### config.mk
export PLATFORM = asap7
export DESIGN_NAME = alu32_arbiter
export DESIGN_NICKNAME = d
export VERILOG_FILES = /design/src/rtl/alu32_arbiter.sv
export SDC_FILE = /design/constraint.sdc
export NUM_CORES = 1
export LEC_CHECK = 0
export ABC_AREA = 1
export BUFFER_PORTS_ARGS = -buffer_cell BUFx2_ASAP7_75t_R
export CELL_PAD_IN_SITES_DETAIL_PLACEMENT = 0
export CELL_PAD_IN_SITES_GLOBAL_PLACEMENT = 1
export CORE_MARGIN = 1
export CORE_UTILIZATION = 36
export CORNER = BC
export DETAILED_ROUTE_END_ITERATION = 16
export GPL_TIMING_DRIVEN = 0
export PLACE_DENSITY = 0.86
export SLEW_MARGIN = 20
export SYNTH_ARGS = -nofsm -noshare
export SYNTH_HDL_FRONTEND = slang
export SYNTH_SLANG_ARGS = --single-unit
### constraint.sdc
# times in ps, capacitances in fF
create_clock -name clk -period 180 [get_ports clk]
set_input_delay 9 -clock clk [delete_from_list [all_inputs] [get_ports clk]]
set_output_delay 9 -clock clk [all_outputs]
set_load 0.5 [all_outputs]
### src/rtl/alu32_arbiter.sv
// alu32_arbiter
//   Shares one external combinational ALU32 between two requesters. Requests
//   are arbitrated round-robin. The granted operands and function code are
//   registered onto the ALU inputs, and the ALU result and flags are captured
//   one cycle later. The response is then presented, tagged with the ID of
//   the requester that issued it. Only one operation is in flight at a time.
//
//   Optional feature: define ALU32_ARB_DIVZ_EN to detect divide-by-zero
//   (func 4'b0011 with b == 0) at the handshake. When it is detected, the
//   response is forced to data = all ones, flags = 0 and err = 1.
//
// Ports
//   clk, rst                    clock (rising edge), synchronous active-high reset
//   reqN_valid/ready            request handshake for requester N (0/1)
//   reqN_a, reqN_b, reqN_func   request payload for requester N
//   alu_a, alu_b, alu_func      registered operands/function to the ALU
//   alu_out, alu_carry, alu_zr,
//   alu_sign, alu_parity        ALU result and flags
//   rsp_valid/ready             response handshake
//   rsp_id, rsp_data,
//   rsp_flags, rsp_err          response payload; flags = {carry, zr, sign, parity}
module alu32_arbiter #(
  parameter int unsigned W = 32
) (
  input  logic         clk,
  input  logic         rst,
  input  logic         req0_valid,
  output logic         req0_ready,
  input  logic [W-1:0] req0_a,
  input  logic [W-1:0] req0_b,
  input  logic [3:0]   req0_func,
  input  logic         req1_valid,
  output logic         req1_ready,
  input  logic [W-1:0] req1_a,
  input  logic [W-1:0] req1_b,
  input  logic [3:0]   req1_func,
  output logic [W-1:0] alu_a,
  output logic [W-1:0] alu_b,
  output logic [3:0]   alu_func,
  input  logic [W-1:0] alu_out,
  input  logic         alu_carry,
  input  logic         alu_zr,
  input  logic         alu_sign,
  input  logic         alu_parity,
  output logic         rsp_valid,
  input  logic         rsp_ready,
  output logic         rsp_id,
  output logic [W-1:0] rsp_data,
  output logic [3:0]   rsp_flags,
  output logic         rsp_err
);

  typedef enum logic [1:0] {IDLE, EXEC, RESP} state_t;

  state_t       state_q, state_d;
  logic         last_q, last_d;
  logic         id_q, id_d;
  logic [W-1:0] alu_a_q, alu_a_d;
  logic [W-1:0] alu_b_q, alu_b_d;
  logic [3:0]   alu_func_q, alu_func_d;
  logic [W-1:0] rsp_data_q, rsp_data_d;
  logic [3:0]   rsp_flags_q, rsp_flags_d;

  logic         gnt0, gnt1;
  logic         hs0, hs1;
  logic [W-1:0] sel_a, sel_b;
  logic [3:0]   sel_func;

`ifdef ALU32_ARB_DIVZ_EN
  logic divz_q, divz_d;
  logic rsp_err_q, rsp_err_d;
`endif

  always_comb begin
    // Round-robin: a lone requester always wins. On contention the winner is
    // the requester that was not served last.
    gnt0       = req0_valid & (~req1_valid | last_q);
    gnt1       = req1_valid & (~req0_valid | ~last_q);
    req0_ready = (state_q == IDLE) & gnt0;
    req1_ready = (state_q == IDLE) & gnt1;
    hs0        = req0_valid & req0_ready;
    hs1        = req1_valid & req1_ready;

    sel_a    = hs1 ? req1_a    : req0_a;
    sel_b    = hs1 ? req1_b    : req0_b;
    sel_func = hs1 ? req1_func : req0_func;

    state_d     = state_q;
    last_d      = last_q;
    id_d        = id_q;
    alu_a_d     = alu_a_q;
    alu_b_d     = alu_b_q;
    alu_func_d  = alu_func_q;
    rsp_data_d  = rsp_data_q;
    rsp_flags_d = rsp_flags_q;
`ifdef ALU32_ARB_DIVZ_EN
    divz_d      = divz_q;
    rsp_err_d   = rsp_err_q;
`endif

    case (state_q)
      IDLE: begin
        if (hs0 | hs1) begin
          state_d    = EXEC;
          id_d       = hs1;
          last_d     = hs1;
          alu_a_d    = sel_a;
          alu_b_d    = sel_b;
          alu_func_d = sel_func;
`ifdef ALU32_ARB_DIVZ_EN
          divz_d     = (sel_func == 4'b0011) && (sel_b == '0);
`endif
        end
      end
      EXEC: begin
        state_d = RESP;
`ifdef ALU32_ARB_DIVZ_EN
        // A divide-by-zero decided at the handshake overrides the ALU output.
        rsp_data_d  = divz_q ? '1 : alu_out;
        rsp_flags_d = divz_q ? 4'b0000
                             : {alu_carry, alu_zr, alu_sign, alu_parity};
        rsp_err_d   = divz_q;
`else
        rsp_data_d  = alu_out;
        rsp_flags_d = {alu_carry, alu_zr, alu_sign, alu_parity};
`endif
      end
      RESP: begin
        if (rsp_ready) state_d = IDLE;
      end
      default: state_d = IDLE;
    endcase
  end

  always_ff @(posedge clk) begin
    if (rst) begin
      state_q     <= IDLE;
      last_q      <= 1'b1;
      id_q        <= 1'b0;
      alu_a_q     <= '0;
      alu_b_q     <= '0;
      alu_func_q  <= '0;
      rsp_data_q  <= '0;
      rsp_flags_q <= '0;
`ifdef ALU32_ARB_DIVZ_EN
      divz_q      <= 1'b0;
      rsp_err_q   <= 1'b0;
`endif
    end else begin
      state_q     <= state_d;
      last_q      <= last_d;
      id_q        <= id_d;
      alu_a_q     <= alu_a_d;
      alu_b_q     <= alu_b_d;
      alu_func_q  <= alu_func_d;
      rsp_data_q  <= rsp_data_d;
      rsp_flags_q <= rsp_flags_d;
`ifdef ALU32_ARB_DIVZ_EN
      divz_q      <= divz_d;
      rsp_err_q   <= rsp_err_d;
`endif
    end
  end

  assign alu_a     = alu_a_q;
  assign alu_b     = alu_b_q;
  assign alu_func  = alu_func_q;
  assign rsp_valid = (state_q == RESP);
  assign rsp_id    = id_q;
  assign rsp_data  = rsp_data_q;
  assign rsp_flags = rsp_flags_q;
`ifdef ALU32_ARB_DIVZ_EN
  assign rsp_err   = rsp_err_q;
`else
  assign rsp_err   = 1'b0;
`endif

endmodule
==> impl_metrics.py <==
metrics = {
    "power": {
        "power_density_mw_per_mm2": 20100,
        "pwr-share-comb": 0.411,
        "p_leak_nw": 77.6,
        "seq_power_share": 0.378,
        "ir_drop_v": 0.00758,
        "p_switching_w": 0.000984,
        "p_int_w": 0.00190,
        "swShare": 0.341,
        "pwr-share-clk": 0.211,
    },
    "routing": {
        "drc": 0,
        "vias": 9207,
        "drt-total-wl_mm": 2.87,
        "initialDrtViolationCount": 59,
        "wl_per_cell_um": 1.89,
        "antenna_left": 0,
        "viasPerCell": 6.06,
        "drt_pre_antenna_iters": 4,
    },
    "logic_synthesis": {
        "synth.largest_area_cell": "DFFHQNx1",
        "synth_most_common_cell": "AOI21x1",
        "ys_types": 19,
        "synth_seq_area_share": 0.386,
        "synth_area_leaders": "DFFHQNx1 (39%), AOI21x1 (20%), OAI21x1 (20%), OA21x2 (9.1%), INVx1 (5.9%)",
        "syn-instance-count": 636,
        "synthArstFlopShare": 0,
        "yosys-top-cells-count": "AOI21x1 (138), OAI21x1 (137), INVx1 (110)",
        "netlist.area_leader.share": 0.386,
        "synth_fp_nets": 813,
        "syn_area_um2": 81.7,
        "synth_flop_cell": "DFFHQNx1",
        "synth_seq_cells": 108,
        "ys_warn_count": 1,
        "avgSynthCellArea_um2": 0.128,
    },
    "floorplanning": {
        "start_util": 0.366,
        "die_y_um": 17.1,
        "dieArea_um2": 291,
        "rows": 55,
        "coreArea_um2": 223,
        "io_pins": 286,
        "die_w_um": 17.1,
    },
    "clock_tree": {
        "clkLatencyLatePin_ps": 50,
        "cts_tree": "built",
        "cts_root_buf": "BUFx4",
        "clkSlewWorstSetupHoldPaths_ps": 25,
        "cts_buffers": 9,
        "clock-sinks": 108,
        "htree_levels": 3,
        "cts_max_path_buffers": 2,
    },
    "timing": {
        "tns_ps": -6.75,
        "max-slew-margin-rel": 0.828,
        "grt_setup_unrepaired": "true",
        "finalCriticalPeriod_ps": 183,
        "period_share": 1.01,
        "fin_ws_ps": -2.64,
        "slew_violations": 0,
        "setup_viol": 6,
        "skew_ps": 3.07,
        "worst_slew_pin_slew_ps": 55.0,
        "fmax_mhz": 5480,
        "hold_violations": 22,
        "holdWs_ps": -5.35,
    },
    "min_path": {
        "hp-class": "input pin to flop",
        "whs_endpoint": "alu_b[23]$_SDFFE_PP0P_",
        "worstHoldStart": "req1_b[23]",
        "hold_depth": 5,
    },
    "final_layout": {
        "final_area_um2": 143,
        "drive_gt1_frac": 0.648,
        "n_antenna_cell": 0,
        "area_growth_pct": 75.5,
        "fin_util": 0.643,
        "finalNetCount": 1582,
        "instances_no_fill": 1520,
    },
    "setup_path": {
        "worst_r2r_path_depth": 7,
        "setup.worst_path.class": "flop to flop",
        "end_kind": "flop",
        "cp_max_fo": 10,
        "r2r_setup_slack_ps": -3,
        "timing.rr.start": "state_q[1]$_SDFFE_PP0P_",
        "rr_endpoint": "alu_a[4]$_SDFFE_PP0P_",
        "startpoint_type": "flop",
        "cp.arrival_ps": 224,
        "critPathRequiredTime_ps": 221,
    },
    "placement": {
        "io_buffers": 284,
        "dp_hpwl_mm": 1.77,
        "placed_cell_area_um2": 106,
        "dpl.cell_count": 1030,
        "gp_congestion": 0.547,
    },
    "global_route": {
        "grt_max_degree": 20,
        "grt_pass1_wl_mm": 3.68,
        "gr-usage-all-layers": 0.0999,
        "grt_overflow_total": 0,
        "grt_pass1_vias": 7663,
    },
    "flow_run": {
        "max-cap-violations": 0,
    },
    "status": {
        "status": "finished with violations",
        "violations": "hold timing, setup timing",
    },
}
==> per-stage QoR <==
step | setup WS (ps) | total power (W) | hold WS, ps
3_3_place_gp | -7.27 | 0.00203 | 20.5
6_report | -2.64 | 0.00289 | -5.35
5_1_grt | -7.14 | 0.00297 | -7.52
4_1_cts | -0.212 | 0.00275 | -32.0
2_1_floorplan | 11.6 | 0.00174 | 5.40
3_5_place_dp | -7.86 | 0.00203 | 21.1
==> metal layers <==
metal / vias to the layer above / GRT usage / wire length [um]
M7: - / 0 / 0
M6: 0 / 0 / 0
M5: 2 / 0.0366 / 146
M4: 169 / 0.0545 / 392
M3: 673 / 0.188 / 1430
M2: 4732 / 0.213 / 901
M1: 3631 / - / -
==> final cells by class <==
| cell class | instances | area (um^2) |
|---|---|---|
| repair buffers | 758 | 55.5 |
| tie cells | 1 | 0.0437 |
| plain buffers | 54 | 4.69 |
| well taps | 110 | 3.21 |
| fillers | 1046 | 79.6 |
| flip-flops and latches | 108 | 31.5 |
| clock inverters | 5 | 0.787 |
| clock buffers | 11 | 1.59 |
| inverters | 113 | 5.00 |
| multi-input cells | 360 | 41.0 |
==> power by group through the flow <==
stage | Clock (W) | Combinational [W] | Sequential (W)
detailed placement | 0 | 0.000904 | 0.00113
floorplan | 0 | 0.000612 | 0.00112
global route | 0.000638 | 0.00124 | 0.00110
global placement | 0 | 0.000901 | 0.00113
finish | 0.000608 | 0.00119 | 0.00109
CTS | 0.000621 | 0.00104 | 0.00109
==> placed cells by master (no fill, tap or decap) <==
cell	count
BUFx2	785
AOI21x1	138
OAI21x1	137
INVx1	109
DFFHQNx1	106
OA21x2	73
BUFx3	14
BUFx4	10
BUFx6f	7
BUFx4f	5
INVx2	4
NOR2x1	3
NOR2x2	2
NAND2x2	2
DFFHQNx2	2
NAND3x2	1
OA211x2	1
AO21x1	1
AND2x2	1
NAND2x1	1
TIELOx1	1
INVx3	1
CKINVDCx6p67	1
INVx5	1
INVx8	1
BUFx24	1
INVx6	1
BUFx12	1
==> timing repair <==
item / CTS / global route
setup buffers: 7 / 2
resized for setup: 12 / 14
hold buffers: 211 / 254
endpoints found under the setup margin: 65 / 74
hold endpoints to repair: 106 / 93
gates cloned: 0 / 0
pin swaps: 1 / 0
==> logic make-up after synthesis <==
family | after synthesis | share of synthesized area
AO/OA/AOI/OAI | 350 | 0.487
buffers and inverters | 167 | 0.113
flip-flops | 108 | 0.386
other | 1 | 0.000536
AND/OR/NAND/NOR | 10 | 0.0146
==> registers in the layout (all words and copies together), names as in the netlist <==
| signal | count |
|---|---|
| state_q | 2 |
| rsp_flags | 4 |
| rsp_data | 32 |
| last_q | 1 |
| alu_b | 32 |
| alu_func | 4 |
| rsp_id | 1 |
| alu_a | 32 |
==> critical path, stage by stage (launching register included) <==
cell and delay, ps:
DFFHQNx2 47, BUFx3 18, NAND3x2 11, BUFx3 20
BUFx3 24, BUFx3 29, OAI21x1 12, AOI21x1 10
==> how the worst max path moves through the flow <==
stage | start | endpoint | slack [ps] | cells past startpoint
2_1_floorplan | state_q[1]$_SDFFE_PP0P_ | alu_a[0]$_SDFFE_PP0P_ | 12 | 6
6_report | state_q[1]$_SDFFE_PP0P_ | alu_a[4]$_SDFFE_PP0P_ | -3 | 7
3_3_place_gp | state_q[1]$_SDFFE_PP0P_ | alu_b[10]$_SDFFE_PP0P_ | -7 | 5
5_1_grt | state_q[1]$_SDFFE_PP0P_ | alu_a[4]$_SDFFE_PP0P_ | -7 | 7
3_5_place_dp | state_q[1]$_SDFFE_PP0P_ | alu_b[10]$_SDFFE_PP0P_ | -8 | 5
4_1_cts | state_q[1]$_SDFFE_PP0P_ | alu_b[23]$_SDFFE_PP0P_ | -0.2 | 7
(Power assumes the default switching activity.)
